==> src/rtl/logic_ex_pkg.sv <==
// -----------------------------------------------------------------------------
// logic_ex_pkg
// Shared widths, LED bit positions and reset value for the logic-gate demo.
// Optional feature macro used by this design: LOGIC_EX_DEBOUNCE_EN
// (switch debounce inside sw_conditioner).
// -----------------------------------------------------------------------------
package logic_ex_pkg;

    localparam int SW_W  = 2;
    localparam int LED_W = 4;

    // LED bit positions
    localparam int LED_NOT = 0;
    localparam int LED_AND = 1;
    localparam int LED_OR  = 2;
    localparam int LED_XOR = 3;

    // Decode of SW=00: only the NOT gate is lit
    localparam logic [LED_W-1:0] LED_RST = 4'b0001;

    typedef logic [SW_W-1:0]  sw_t;
    typedef logic [LED_W-1:0] led_t;

endpackage

==> src/rtl/logic_ex_if.sv <==
// -----------------------------------------------------------------------------
// logic_ex_if
// Board-side bundle for the logic-gate demo.
//   SW  : slide switches (asynchronous to clk), driven by the board
//   LED : gate outputs, driven by logic_ex
// Modports:
//   master : board / stimulus side (drives SW, observes LED)
//   slave  : logic_ex side (observes SW, drives LED)
// -----------------------------------------------------------------------------
interface logic_ex_if;
    import logic_ex_pkg::*;

    sw_t  SW;
    led_t LED;

    modport master (output SW, input LED);
    modport slave  (input SW, output LED);

endinterface

==> src/rtl/logic_ex_sw_conditioner.sv <==
// -----------------------------------------------------------------------------
// sw_conditioner
// Per-bit multi-flop synchronizer for asynchronous switch inputs, followed by
// an optional per-bit debounce filter (macro LOGIC_EX_DEBOUNCE_EN).
// Ports:
//   clk  in   system clock
//   rst  in   synchronous active-high reset, clears all flops to 0
//   din  in   W raw switch bits (asynchronous)
//   dout out  W conditioned switch bits
// Parameters:
//   W               bit count
//   SYNC_STAGES     synchronizer depth (>= 2)
//   DEBOUNCE_CYCLES stable cycles needed to accept a change (debounce build)
// -----------------------------------------------------------------------------
module sw_conditioner #(
    parameter int W               = 2,
    parameter int SYNC_STAGES     = 2,
    parameter int DEBOUNCE_CYCLES = 4
) (
    input  logic         clk,
    input  logic         rst,
    input  logic [W-1:0] din,
    output logic [W-1:0] dout
);

    if (SYNC_STAGES < 2 || DEBOUNCE_CYCLES < 1) begin : g_bad_param
        $error("sw_conditioner: SYNC_STAGES must be >= 2 and DEBOUNCE_CYCLES >= 1");
    end

    logic [W-1:0] sync_p [SYNC_STAGES];

    // Synchronizer stages: all bits captured on the same edge, no realignment
    always_ff @(posedge clk) begin
        if (rst) begin
            for (int i = 0; i < SYNC_STAGES; i++) sync_p[i] <= '0;
        end else begin
            sync_p[0] <= din;
            for (int i = 1; i < SYNC_STAGES; i++) sync_p[i] <= sync_p[i-1];
        end
    end

`ifdef LOGIC_EX_DEBOUNCE_EN
    localparam int CNT_W = (DEBOUNCE_CYCLES > 1) ? $clog2(DEBOUNCE_CYCLES) : 1;
    localparam logic [CNT_W-1:0] CNT_LAST = CNT_W'(DEBOUNCE_CYCLES - 1);

    logic [W-1:0]     acc_p;
    logic [CNT_W-1:0] cnt_p [W];

    // Debounce stage: the counter runs only while the synchronized bit differs
    // from the accepted bit; any cycle where they agree restarts it, so a
    // change is accepted on its DEBOUNCE_CYCLES-th consecutive differing cycle.
    always_ff @(posedge clk) begin
        if (rst) begin
            acc_p <= '0;
            for (int b = 0; b < W; b++) cnt_p[b] <= '0;
        end else begin
            for (int b = 0; b < W; b++) begin
                if (sync_p[SYNC_STAGES-1][b] == acc_p[b]) begin
                    cnt_p[b] <= '0;
                end else if (cnt_p[b] == CNT_LAST) begin
                    acc_p[b] <= sync_p[SYNC_STAGES-1][b];
                    cnt_p[b] <= '0;
                end else begin
                    cnt_p[b] <= cnt_p[b] + CNT_W'(1);
                end
            end
        end
    end

    assign dout = acc_p;
`else
    assign dout = sync_p[SYNC_STAGES-1];
`endif

endmodule

==> src/rtl/logic_ex.sv <==
// -----------------------------------------------------------------------------
// logic_ex
// Logic-gate demo: two slide switches drive four LEDs showing NOT, AND, OR and
// XOR of the conditioned switch value. Sits directly under the board top.
// Optional macro: LOGIC_EX_DEBOUNCE_EN adds per-bit switch debounce.
// Ports:
//   clk      in   system clock, rising-edge
//   rst      in   synchronous active-high reset (LED -> 4'b0001)
//   io.SW    in   2 slide switches, asynchronous to clk
//   io.LED   out  [0]=~s[0] [1]=s[1]&s[0] [2]=s[1]|s[0] [3]=s[1]^s[0]
// Latency SW->LED: SYNC_STAGES+1 cycles (plus DEBOUNCE_CYCLES with debounce).
// -----------------------------------------------------------------------------
module logic_ex
    import logic_ex_pkg::*;
#(
    parameter int SYNC_STAGES     = 2,
    parameter int DEBOUNCE_CYCLES = 4
) (
    input  logic       clk,
    input  logic       rst,
    logic_ex_if.slave  io
);

    sw_t  s;
    led_t led_p;

    function automatic led_t gate_decode(input sw_t v);
        led_t r;
        r          = '0;
        r[LED_NOT] = ~v[0];
        r[LED_AND] = &v;
        r[LED_OR]  = |v;
        r[LED_XOR] = ^v;
        return r;
    endfunction

    sw_conditioner #(
        .W               (SW_W),
        .SYNC_STAGES     (SYNC_STAGES),
        .DEBOUNCE_CYCLES (DEBOUNCE_CYCLES)
    ) u_cond (
        .clk  (clk),
        .rst  (rst),
        .din  (io.SW),
        .dout (s)
    );

    // LED stage: all four gates registered together from one value of s
    always_ff @(posedge clk) begin
        if (rst) led_p <= LED_RST;
        else     led_p <= gate_decode(s);
    end

    assign io.LED = led_p;

endmodule

==> src/flat_wrapper.sv <==
// flat-port wrapper written by rule: the top's interface ports become plain ports
module logic_ex_flat import logic_ex_pkg::*;
#(
    parameter int SYNC_STAGES     = 2,
    parameter int DEBOUNCE_CYCLES = 4
)
  (clk, rst, io_SW, io_LED);
  logic_ex_if io_i ();
  input  logic clk;
  input  logic rst;
  input wire logic [$bits(io_i.SW)-1:0] io_SW;
  output wire logic [$bits(io_i.LED)-1:0] io_LED;
  assign io_i.SW = io_SW;
  assign io_LED = io_i.LED;
  logic_ex #(.SYNC_STAGES(SYNC_STAGES), .DEBOUNCE_CYCLES(DEBOUNCE_CYCLES)) u_core (.clk(clk), .rst(rst), .io(io_i));
endmodule
==> config.mk <==
export PLATFORM = asap7
export DESIGN_NAME = logic_ex_flat
export DESIGN_NICKNAME = d
export VERILOG_FILES = /design/src/rtl/logic_ex_pkg.sv /design/src/rtl/logic_ex_if.sv /design/src/rtl/logic_ex_sw_conditioner.sv /design/src/rtl/logic_ex.sv /design/src/flat_wrapper.sv
export SDC_FILE = /design/constraint.sdc
export NUM_CORES = 1
export LEC_CHECK = 0
export ABC_AREA = 1
export BUFFER_PORTS_ARGS = -buffer_cell BUFx2_ASAP7_75t_R
export CAP_MARGIN = 30
export CORE_AREA = 2 2 6.1 6.3
export CORNER = TC
export CTS_BUF_LIST = BUFx8_ASAP7_75t_R
export CTS_CLUSTER_DIAMETER = 8
export DETAILED_ROUTE_END_ITERATION = 12
export DIE_AREA = 0 0 8.1 8.3
export MAX_ROUTING_LAYER = M5
export SKIP_CTS_REPAIR_TIMING = 1
export SYNTH_ARGS = -nofsm -noshare
export SYNTH_HDL_FRONTEND = slang
export SYNTH_HIERARCHICAL = 1
export SYNTH_MINIMUM_KEEP_SIZE = 0
export SYNTH_SLANG_ARGS = --single-unit
==> constraint.sdc <==
# times in ps, capacitances in fF
create_clock -name clk -period 260 [get_ports clk]
set_input_delay 52 -clock clk [delete_from_list [all_inputs] [get_ports clk]]
set_output_delay 52 -clock clk [all_outputs]
set_load 2 [all_outputs]
==> summary.txt, run 1 <==
Power and ir drop
  – Net Sw Power: 0.0155 mW
  – Clock Power Share: 54.2%
  – Sw Ratio: between 10% and 20%
  – Pwr Density: 17,100 nW/um^2
  – Leak: 4.25 nW
  – Total internal power: between 0.07 and 0.08 mW
  – Peak supply drop: 0.00312 V
  – Share of total power in sequential cells: 40.8%
  – Logic pwr share: 4.9%

Detailed routing
  – Antenna-violating nets left: 0
  – WL M3: 12 um
  – Vias per cell: 2.78
  – DR pass1 iterations: 2
  – 1st-iter DRT viols: 5
  – M2 Routed Length: ~18 um
  – Via count: between 150 and 200
  – Wirelength per Cell: 0.642 um
  – # DRC: 0
  – Routed wire length: 43 um
  – M4 WL: between 10 and 15 um

Clocking
  – Clock sink total: 8
  – Clock Latency Late Sink: 41 ps
  – H-tree levels: 1
  – Root Buffer: BUFx8
  – CTS max path bufs: 2
  – CTS clock-pin slew for the worst setup and hold paths: 10 ps
  – TritonCTS Buffers: 3
  – TritonCTS clock tree: done

Critical path
  – Crit path kind: register to primary output
  – CP required: roughly 210 ps
  – CP arrival: 119 ps
  – CP Max Fanout: 1
  – Critical Path Source Type: register
  – CP Capture Type: primary output

STA
  – TNS Setup: 0 ps
  – Min cycle time layout: between 150 and 200 ps
  – Hold Vio Cnt, Final: 0
  – Max-slew headroom: between 80% and 90%
  – Fin Hold WS: 28.7 ps
  – Worst-Margin Slew: around 33 ps
  – Pins Over Slew Limit: 0
  – RSZ-0062 raised after global routing: no
  – Clk_skew: 0.696 ps
  – Achievable Freq: 5840 MHz
  – Setup Viol. Count Final: 0
  – Final worst-path cycle share: 65.9%

Synth
  – Yosys cell types: 9
  – Dominant cell type by area after synthesis: DFFHQNx1
  – Synth Instances: 29
  – Post-synth top area share: roughly 62%
  – Synth top area cells: DFFHQNx1, NOR2x1, INVx1
  – YS warnings: 34
  – Sequential fraction of the synthesis area: between 60% and 70%
  – Synthesized area: 3.76 sq um
  – Mean Syn Cell Area: ~0.13 sq um
  – #FFs+latches synth: 8
  – Syn nets: 33

Floorplan
  – Die Width: between 8 and 9 um
  – Core area: 16.2 sq um
  – Initial core utilization: 23.2%
  – Die area: just under 70 sq um
  – Core Rows: 15
  – # IOs: 8
  – Die H: roughly 8.3 um

Job
  – Max-cap violation count: 0

Cells and area
  – Final Util: 34.1%
  – Area Overhead vs Synth: 46.9%
  – Final net count: 43
  – Ant. Diodes: 0
  – Share of cells above drive strength 1: 32.4%

Hold path
  – HP Class: input port to register

Global route
  – Global-route wire length before repair: between 70 and 80 um
  – Vias in the first global route: 203
  – Grt ovf: 0
  – Gr usage total: 1.41%
  – Largest net degree at the start of global routing: 6

Outcome
  – Status: finished clean

Place
  – IO Port Bufs: 7
  – DP HPWL: about 39 um
  – GP Congestion: 0.499
## critical path, stage by stage (launching register included)
cell and delay (ps):
DFFHQNx1 48, INVx1 9, BUFx2 21
## cells in the final DEF, fill, tap and decap left out
| cell type | synthesis | layout |
|---|---|---|
| AND2x2 | 1 | 1 |
| AND3x1 | 1 | 1 |
| BUFx2 | 2 | 7 |
| BUFx8 | 0 | 3 |
| DFFHQNx1 | 8 | 8 |
| INVx1 | 9 | 9 |
| INVx3 | 1 | 1 |
| NAND2x1 | 1 | 1 |
| NOR2x1 | 5 | 5 |
| OAI21x1 | 1 | 1 |
## final timing paths
kind,start,endpoint,slack [ps],cells past startpoint
min,io_SW[1],u_core/u_cond/sync_p[0][1],29,3
min reg2reg,u_core/u_cond/sync_p[0][0],u_core/u_cond/sync_p[0][2],49,1
max,u_core/io.LED[2],io_LED[2],89,2
max reg2reg,u_core/u_cond/sync_p[0][2],u_core/io.LED[3],144,3
## final cells by class
type	instances	area (sq um)
fill	83	10.7
sequential	8	2.33
tap	30	0.875
multi-input combinational	9	0.816
clock buffer	3	0.525
timing repair buffer	7	0.510
inverter	10	0.467
## metrics by stage
step / setup slack [ps] / std cells / cell area, sq um / power, mW
detailed placement: 119 / 64 / 5.00 / 0.0441
floorplan: 131 / 29 / 3.76 / 0.0424
global route: 83.4 / 67 / 5.53 / 0.0968
global placement: 121 / 64 / 5.00 / 0.0440
CTS: 87.6 / 67 / 5.53 / 0.0956
finish: 88.8 / 67 / 5.53 / 0.0945
## state kept, by name (all words and copies together) (netlist names)
name / count
u_core/io.LED: 4
u_core/u_cond/sync_p: 4
## cell usage after synthesis
cell type	instances
OAI21x1	1
INVx1	9
AND3x1	1
BUFx2	2
NOR2x1	5
AND2x2	1
INVx3	1
NAND2x1	1
DFFHQNx1	8
## power groups by stage
stage | Combinational (mW) | Clock, mW | Sequential, mW
global placement | 0.00468 | 0 | 0.0394
global route | 0.00497 | 0.0532 | 0.0386
CTS | 0.00476 | 0.0523 | 0.0386
floorplan | 0.00303 | 0 | 0.0394
detailed placement | 0.00476 | 0 | 0.0394
finish | 0.00466 | 0.0512 | 0.0386
## cell families after synthesis
group | after synthesis | synth area share (%)
buf+inv | 12 | 16.3
simple gates | 8 | 18.6
compound gates | 1 | 3.10
flops | 8 | 62.0
## layer usage
layer / GRT usage, % / share of wire (%)
M7: - / 0
M6: - / 0
M5: 0.560 / 0
M4: 2.10 / 26
M3: 1.30 / 28
M2: 1.66 / 42
Note: power is estimated with default switching activity, not from simulation.
==> run 2, diff against run 1 <==
==> constraint.sdc (replaced) <==
# times in ps, capacitances in fF
create_clock -name clk -period 140 [get_ports clk]
set_input_delay 28 -clock clk [delete_from_list [all_inputs] [get_ports clk]]
set_output_delay 28 -clock clk [all_outputs]
set_load 2 [all_outputs]
==> summary.txt, run 2 (synthesized netlist as in run 1, its figures left out) <==
Outcome
  – Status: finished with violations
  – Failing checks: negative setup slack

Detailed routing
  – M2 Routed Length: 19 um (+5.6%)
  – WL M3: 14 um (+17%)
  – Antenna-violating nets left: 0 (unchanged)
  – Via count: 189 (+1.6%)
  – Routed wire length: 45 um (+4.7%)
  – DR pass1 iterations: 2 (unchanged)
  – M4 WL: 11 um (unchanged)
  – # DRC: 0 (unchanged)
  – 1st-iter DRT viols: 4 (-1)
  – Vias per cell: 2.82 (+1.6%)
  – Wirelength per Cell: 0.672 um (+4.7%)

Critical path
  – CP required: 112 ps (-96 ps)
  – Worst flop-to-flop path startpoint: u_core/u_cond/sync_p[0][2]
  – Slowest CP cell: DFFHQNx1
  – CP Max Fanout: 1 (unchanged)
  – CP arrival: 118 ps (-2 ps)
  – Crit path cell chain: INVx1 > BUFx3
  – CP Capture Type: primary output
  – Buf+Inv Stages, Crit Path: 2 (unchanged)
  – Crit path kind: register to primary output
  – FF-to-FF path depth: 3 (unchanged)
  – Crit-path leading delay family: flip-flops
  – Critical Path Source Type: register
  – R2R Path End: u_core/io.LED[3]
  – R2R Setup Slk: 25 ps (-120 ps)
  – Max incr delay on CP: 48 ps (about the same)

STA
  – Hold Vio Cnt, Final: 0 (unchanged)
  – Setup Viol. Count Final: 4 (+4)
  – Clk_skew: 0.751 ps (+0.0558 ps)
  – Min cycle time layout: approximately 150 ps
  – Achievable Freq: 6860 MHz
  – Pins Over Slew Limit: 0 (unchanged)
  – Fin Hold WS: 4.80 ps (-23.9 ps)
  – Final setup margin: -5.68 ps (-94.4 ps)
  – Max-slew headroom: 89.6% (about the same)
  – Worst-Margin Slew: 33.3 ps (-0.165 ps)
  – RSZ-0062 raised after global routing: yes
  – Final worst-path cycle share: 104%

Clocking
  – Clock Latency Late Sink: 41 ps (about the same)
  – Clock sink total: 8 (unchanged)
  – CTS clock-pin slew for the worst setup and hold paths: 10 ps (about the same)
  – TritonCTS Buffers: 3 (unchanged)
  – H-tree levels: 1 (unchanged)
  – CTS max path bufs: 2 (unchanged)
  – TritonCTS clock tree: done
  – Root Buffer: BUFx8

Job
  – Max-cap violation count: 0 (unchanged)

Cells and area
  – Final Util: 34.5% (+0.36 points)
  – Area Overhead vs Synth: 48.4%
  – Final net count: 43 (unchanged)
  – Non-filler instance count after layout: 67 (unchanged)
  – Post-layout instance area: 5.58 sq um (+1.1%)
  – Share of cells above drive strength 1: 32.4% (unchanged)
  – Fillcell total: 80 (-3.6%)
  – Ant. Diodes: 0 (unchanged)
  – Register Area: 2.33 sq um (unchanged)
  – Commonest non-fill, non-tap cell in the layout: INVx1
  – Leading cell types in the layout, fill and taps excluded: INVx1, DFFHQNx1, NOR2x1, BUFx3
  – Area of the multi-input gates: 0.816 sq um (unchanged)

Hold path
  – Hold Path Depth: 3 (unchanged)
  – HP Start: io_SW[1]
  – HP Class: input port to register
  – WHS Endpoint: u_core/u_cond/sync_p[0][1]

Power and ir drop
  – Peak supply drop: 0.00847 V (+170%)
  – Pwr Density: 31,600 nW/um^2 (+85%)
  – Leak: 4.48 nW (+5.5%)

Floorplan
  – Die Width: 8.10 um (unchanged)
  – Core Rows: 15 (unchanged)
  – # IOs: 8 (unchanged)
  – Die area: 67.2 sq um (unchanged)
  – Initial core utilization: 23.2% (unchanged)
  – Core area: 16.2 sq um (unchanged)
  – Die H: 8.30 um (unchanged)

Global route
  – Largest net degree at the start of global routing: 6 (unchanged)
  – Global-route wire length before repair: 78 um (+5.4%)
  – Vias in the first global route: 199 (-2.0%)
  – Grt ovf: 0 (unchanged)
  – Gr usage total: 1.43% (+0.013 points)

Place
  – Pre-CTS setup slack: 18.9 ps (-101 ps)
  – Post-Place Cells: 64 (unchanged)
  – GP Congestion: 0.500 (+0.10%)
  – DP Area: 5.00 sq um (unchanged)
  – IO Port Bufs: 7 (unchanged)
  – DP HPWL: 39.3 um (+2.1%)
==> run 2: changes by cell type in the layout (fill, tap and decap cells not counted) <==
cell / delta
BUFx2: -4
BUFx3: +4
==> run 2: area by class of cell <==
class	count	share of cell area [%]
inverter	10	8.36
multi-input combinational	9	14.6
timing repair buffer	7	10.2
tap	30	15.7
clock buffer	3	9.40
sequential	8	41.8
==> run 2: worst max-delay path by stage <==
stage | start | endpoint | slack [ps] | cells after the start
finish | u_core/io.LED[1] | io_LED[1] | -6 | 2
global route | u_core/io.LED[3] | io_LED[3] | -9 | 2
detailed placement | u_core/u_cond/sync_p[0][2] | u_core/io.LED[3] | 19 | 3
floorplan | u_core/u_cond/sync_p[0][2] | u_core/io.LED[3] | 11 | 4
global placement | u_core/u_cond/sync_p[0][2] | u_core/io.LED[3] | 20 | 3
CTS | u_core/io.LED[1] | io_LED[1] | -9 | 2
==> run 2: power by group <==
group | switching (mW) | total (mW) | internal (mW)
logic | 0.00515 | 0.00913 | 0.00397
registers | 0.000803 | 0.0716 | 0.0708
clock network | 0.0237 | 0.0959 | 0.0722
total | 0.0296 | 0.177 | 0.147
==> run 2: stage by stage <==
step | power (mW) | setup TNS [ps]
2_1_floorplan | 0.0787 | 0
3_3_place_gp | 0.0818 | 0
3_5_place_dp | 0.0820 | 0
4_1_cts | 0.177 | -32.2
5_1_grt | 0.182 | -35.2
6_report | 0.177 | -21.6
==> run 2: worst min-delay path, stage by stage <==
cell    delay, ps
BUFx2          15
INVx1           7
NOR2x1          8
==> run 2: layer usage <==
metal / GRT usage, % / vias up
M2: 1.71 / 84
M6: - / 0
M3: 1.39 / 10
M5: 0.187 / 0
M1: - / 93
M7: - / -
M4: 2.34 / 2
==> run 3, diff against run 2 <==
--- a/config.mk
+++ b/config.mk
@@ -8,6 +8,8 @@
 export ABC_AREA = 1
 export BUFFER_PORTS_ARGS = -buffer_cell BUFx2_ASAP7_75t_R
 export CAP_MARGIN = 30
+export CELL_PAD_IN_SITES_DETAIL_PLACEMENT = 0
+export CELL_PAD_IN_SITES_GLOBAL_PLACEMENT = 1
 export CORE_AREA = 2 2 6.1 6.3
 export CORNER = TC
 export CTS_BUF_LIST = BUFx8_ASAP7_75t_R
@@ -15,7 +17,9 @@
 export DETAILED_ROUTE_END_ITERATION = 12
 export DIE_AREA = 0 0 8.1 8.3
 export MAX_ROUTING_LAYER = M5
+export PLACE_DENSITY_LB_ADDON = 0.1
 export SKIP_CTS_REPAIR_TIMING = 1
+export SKIP_LAST_GASP = 1
 export SYNTH_ARGS = -nofsm -noshare
 export SYNTH_HDL_FRONTEND = slang
 export SYNTH_HIERARCHICAL = 1
==> summary.txt, run 3 (synthesized netlist as in run 1, its figures left out) <==
Outcome
  – Failing checks: negative setup slack
  – Status: finished with violations

Critical path
  – CP required: 112 ps (about the same)
  – CP Capture Type: primary output
  – Critical Path Source Type: register
  – Max incr delay on CP: 48 ps (about the same)
  – Slowest CP cell: DFFHQNx1
  – CP Max Fanout: 1 (unchanged)
  – CP arrival: 118 ps (about the same)
  – Crit path cell chain: INVx1 > BUFx3
  – Crit path kind: register to primary output
  – Buf+Inv Stages, Crit Path: 2 (unchanged)
  – Crit-path leading delay family: flip-flops

Detailed routing
  – Via count: 183 (-3.2%)
  – M4 WL: 11 um (unchanged)
  – M2 Routed Length: 19 um (unchanged)
  – 1st-iter DRT viols: 4 (unchanged)
  – # DRC: 0 (unchanged)
  – Wirelength per Cell: 0.701 um (+4.4%)
  – DR pass1 iterations: 2 (unchanged)
  – Vias per cell: 2.73 (-3.2%)
  – Max Used Layer: M5
  – WL M3: 12 um (-14%)
  – Routed wire length: 47 um (+4.4%)
  – Antenna-violating nets left: 0 (unchanged)

Clocking
  – TritonCTS clock tree: done
  – Clock Latency Late Sink: 41 ps (about the same)
  – H-tree levels: 1 (unchanged)
  – CTS max path bufs: 2 (unchanged)
  – Root Buffer: BUFx8
  – TritonCTS Buffers: 3 (unchanged)
  – CTS clock-pin slew for the worst setup and hold paths: 10 ps (about the same)
  – Clock sink total: 8 (unchanged)

Global route
  – Gr usage total: 1.54% (+0.11 points)
  – Largest net degree at the start of global routing: 6 (unchanged)
  – Grt ovf: 0 (unchanged)
  – Global-route wire length before repair: 79 um (+1.3%)
  – Vias in the first global route: 204 (+2.5%)

STA
  – Setup Viol. Count Final: 4 (unchanged)
  – Final worst-path cycle share: 104% (about the same)
  – RSZ-0062 raised after global routing: yes
  – Achievable Freq: 6860 MHz (about the same)
  – Max-slew headroom: 89.5% (-0.11 points)
  – Final setup margin: -5.78 ps (-0.0977 ps)
  – Hold Vio Cnt, Final: 0 (unchanged)
  – Clk_skew: 0.631 ps (-0.121 ps)
  – Worst-Margin Slew: 33.6 ps (+0.339 ps)
  – Pins Over Slew Limit: 0 (unchanged)
  – Min cycle time layout: 146 ps (+0.0977 ps)
  – Fin Hold WS: 4.63 ps (-0.177 ps)

Floorplan
  – Die area: 67.2 sq um (unchanged)
  – Die H: 8.30 um (unchanged)
  – Core Rows: 15 (unchanged)
  – Core area: 16.2 sq um (unchanged)
  – # IOs: 8 (unchanged)
  – Initial core utilization: 23.2% (unchanged)
  – Die Width: 8.10 um (unchanged)

Place
  – Pre-CTS setup slack: 18.7 ps (-0.211 ps)
  – GP Congestion: 0.518 (+3.7%)
  – IO Port Bufs: 7 (unchanged)
  – DP Area: 5.00 sq um (unchanged)
  – DP HPWL: 41.8 um (+6.4%)

Power and ir drop
  – Total internal power: 0.147 mW (about the same)
  – Share of total power in sequential cells: 40.5% (about the same)
  – Clock Power Share: 54.3% (about the same)
  – Overall power: 0.177 mW (+0.13%)
  – Sw Ratio: 16.9% (+0.11 points)
  – Logic pwr share: 5.2% (about the same)
  – Peak supply drop: 0.00504 V (-40%)
  – Leak: 4.48 nW (unchanged)
  – Net Sw Power: 0.0299 mW (+0.78%)
  – Pwr Density: 31,700 nW/um^2 (+0.13%)

Cells and area
  – Commonest non-fill, non-tap cell in the layout: INVx1
  – Leading cell types in the layout, fill and taps excluded: INVx1, DFFHQNx1, NOR2x1, BUFx3
  – Final net count: 43 (unchanged)
  – Ant. Diodes: 0 (unchanged)
  – Area Overhead vs Synth: 48.4% (unchanged)
  – Post-layout instance area: 5.58 sq um (unchanged)
  – Share of cells above drive strength 1: 32.4% (unchanged)

Job
  – Max-cap violation count: 0 (unchanged)

Hold path
  – HP Class: input port to register
[run 3: cell counts in the layout (fill, tap and decap cells not counted)]
No cell type changed its count.
[run 3: stage by stage]
stage,TNS (ps),util (%),cells
2_1_floorplan,0,-,29
3_3_place_gp,0,30.9,64
3_5_place_dp,0,30.9,64
4_1_cts,-32.5,34.1,67
5_1_grt,-33.8,34.5,67
6_report,-22.5,34.5,67
[run 3: worst register-to-register path, stage delays in order, from the launching register on]
cell,delay [ps]
DFFHQNx1,48
INVx1,19
AND2x2,27
NOR2x1,10
[run 3: worst paths after layout]
kind / depth (start not counted) / endpoint / slack, ps / start
max: 2 / io_LED[3] / -6 / u_core/io.LED[3]
min reg2reg: 1 / u_core/u_cond/sync_p[0][3] / 50 / u_core/u_cond/sync_p[0][1]
min: 3 / u_core/u_cond/sync_p[0][0] / 5 / io_SW[0]
max reg2reg: 3 / u_core/io.LED[3] / 24 / u_core/u_cond/sync_p[0][2]
[run 3: routing by layer]
metal,GRT usage (%),vias to the layer above
M4,1.68,5
M2,1.71,74
M6,-,0
M1,-,93
M5,1.49,0
M3,1.30,11
M7,-,-
[run 3: cell type report]
| class | instances | area (sq um) |
|---|---|---|
| clock buffers | 3 | 0.525 |
| fillers | 83 | 10.6 |
| inverters | 10 | 0.467 |
| multi-input cells | 9 | 0.816 |
| flip-flops and latches | 8 | 2.33 |
| well taps | 30 | 0.875 |
| repair buffers | 7 | 0.569 |
[run 3: power groups by stage]
stage,clock (mW),combinational (mW),sequential (mW)
2_1_floorplan,0,0.00563,0.0731
3_3_place_gp,0,0.00876,0.0732
3_5_place_dp,0,0.00886,0.0731
4_1_cts,0.0969,0.00890,0.0716
5_1_grt,0.0997,0.00960,0.0717
6_report,0.0961,0.00913,0.0716
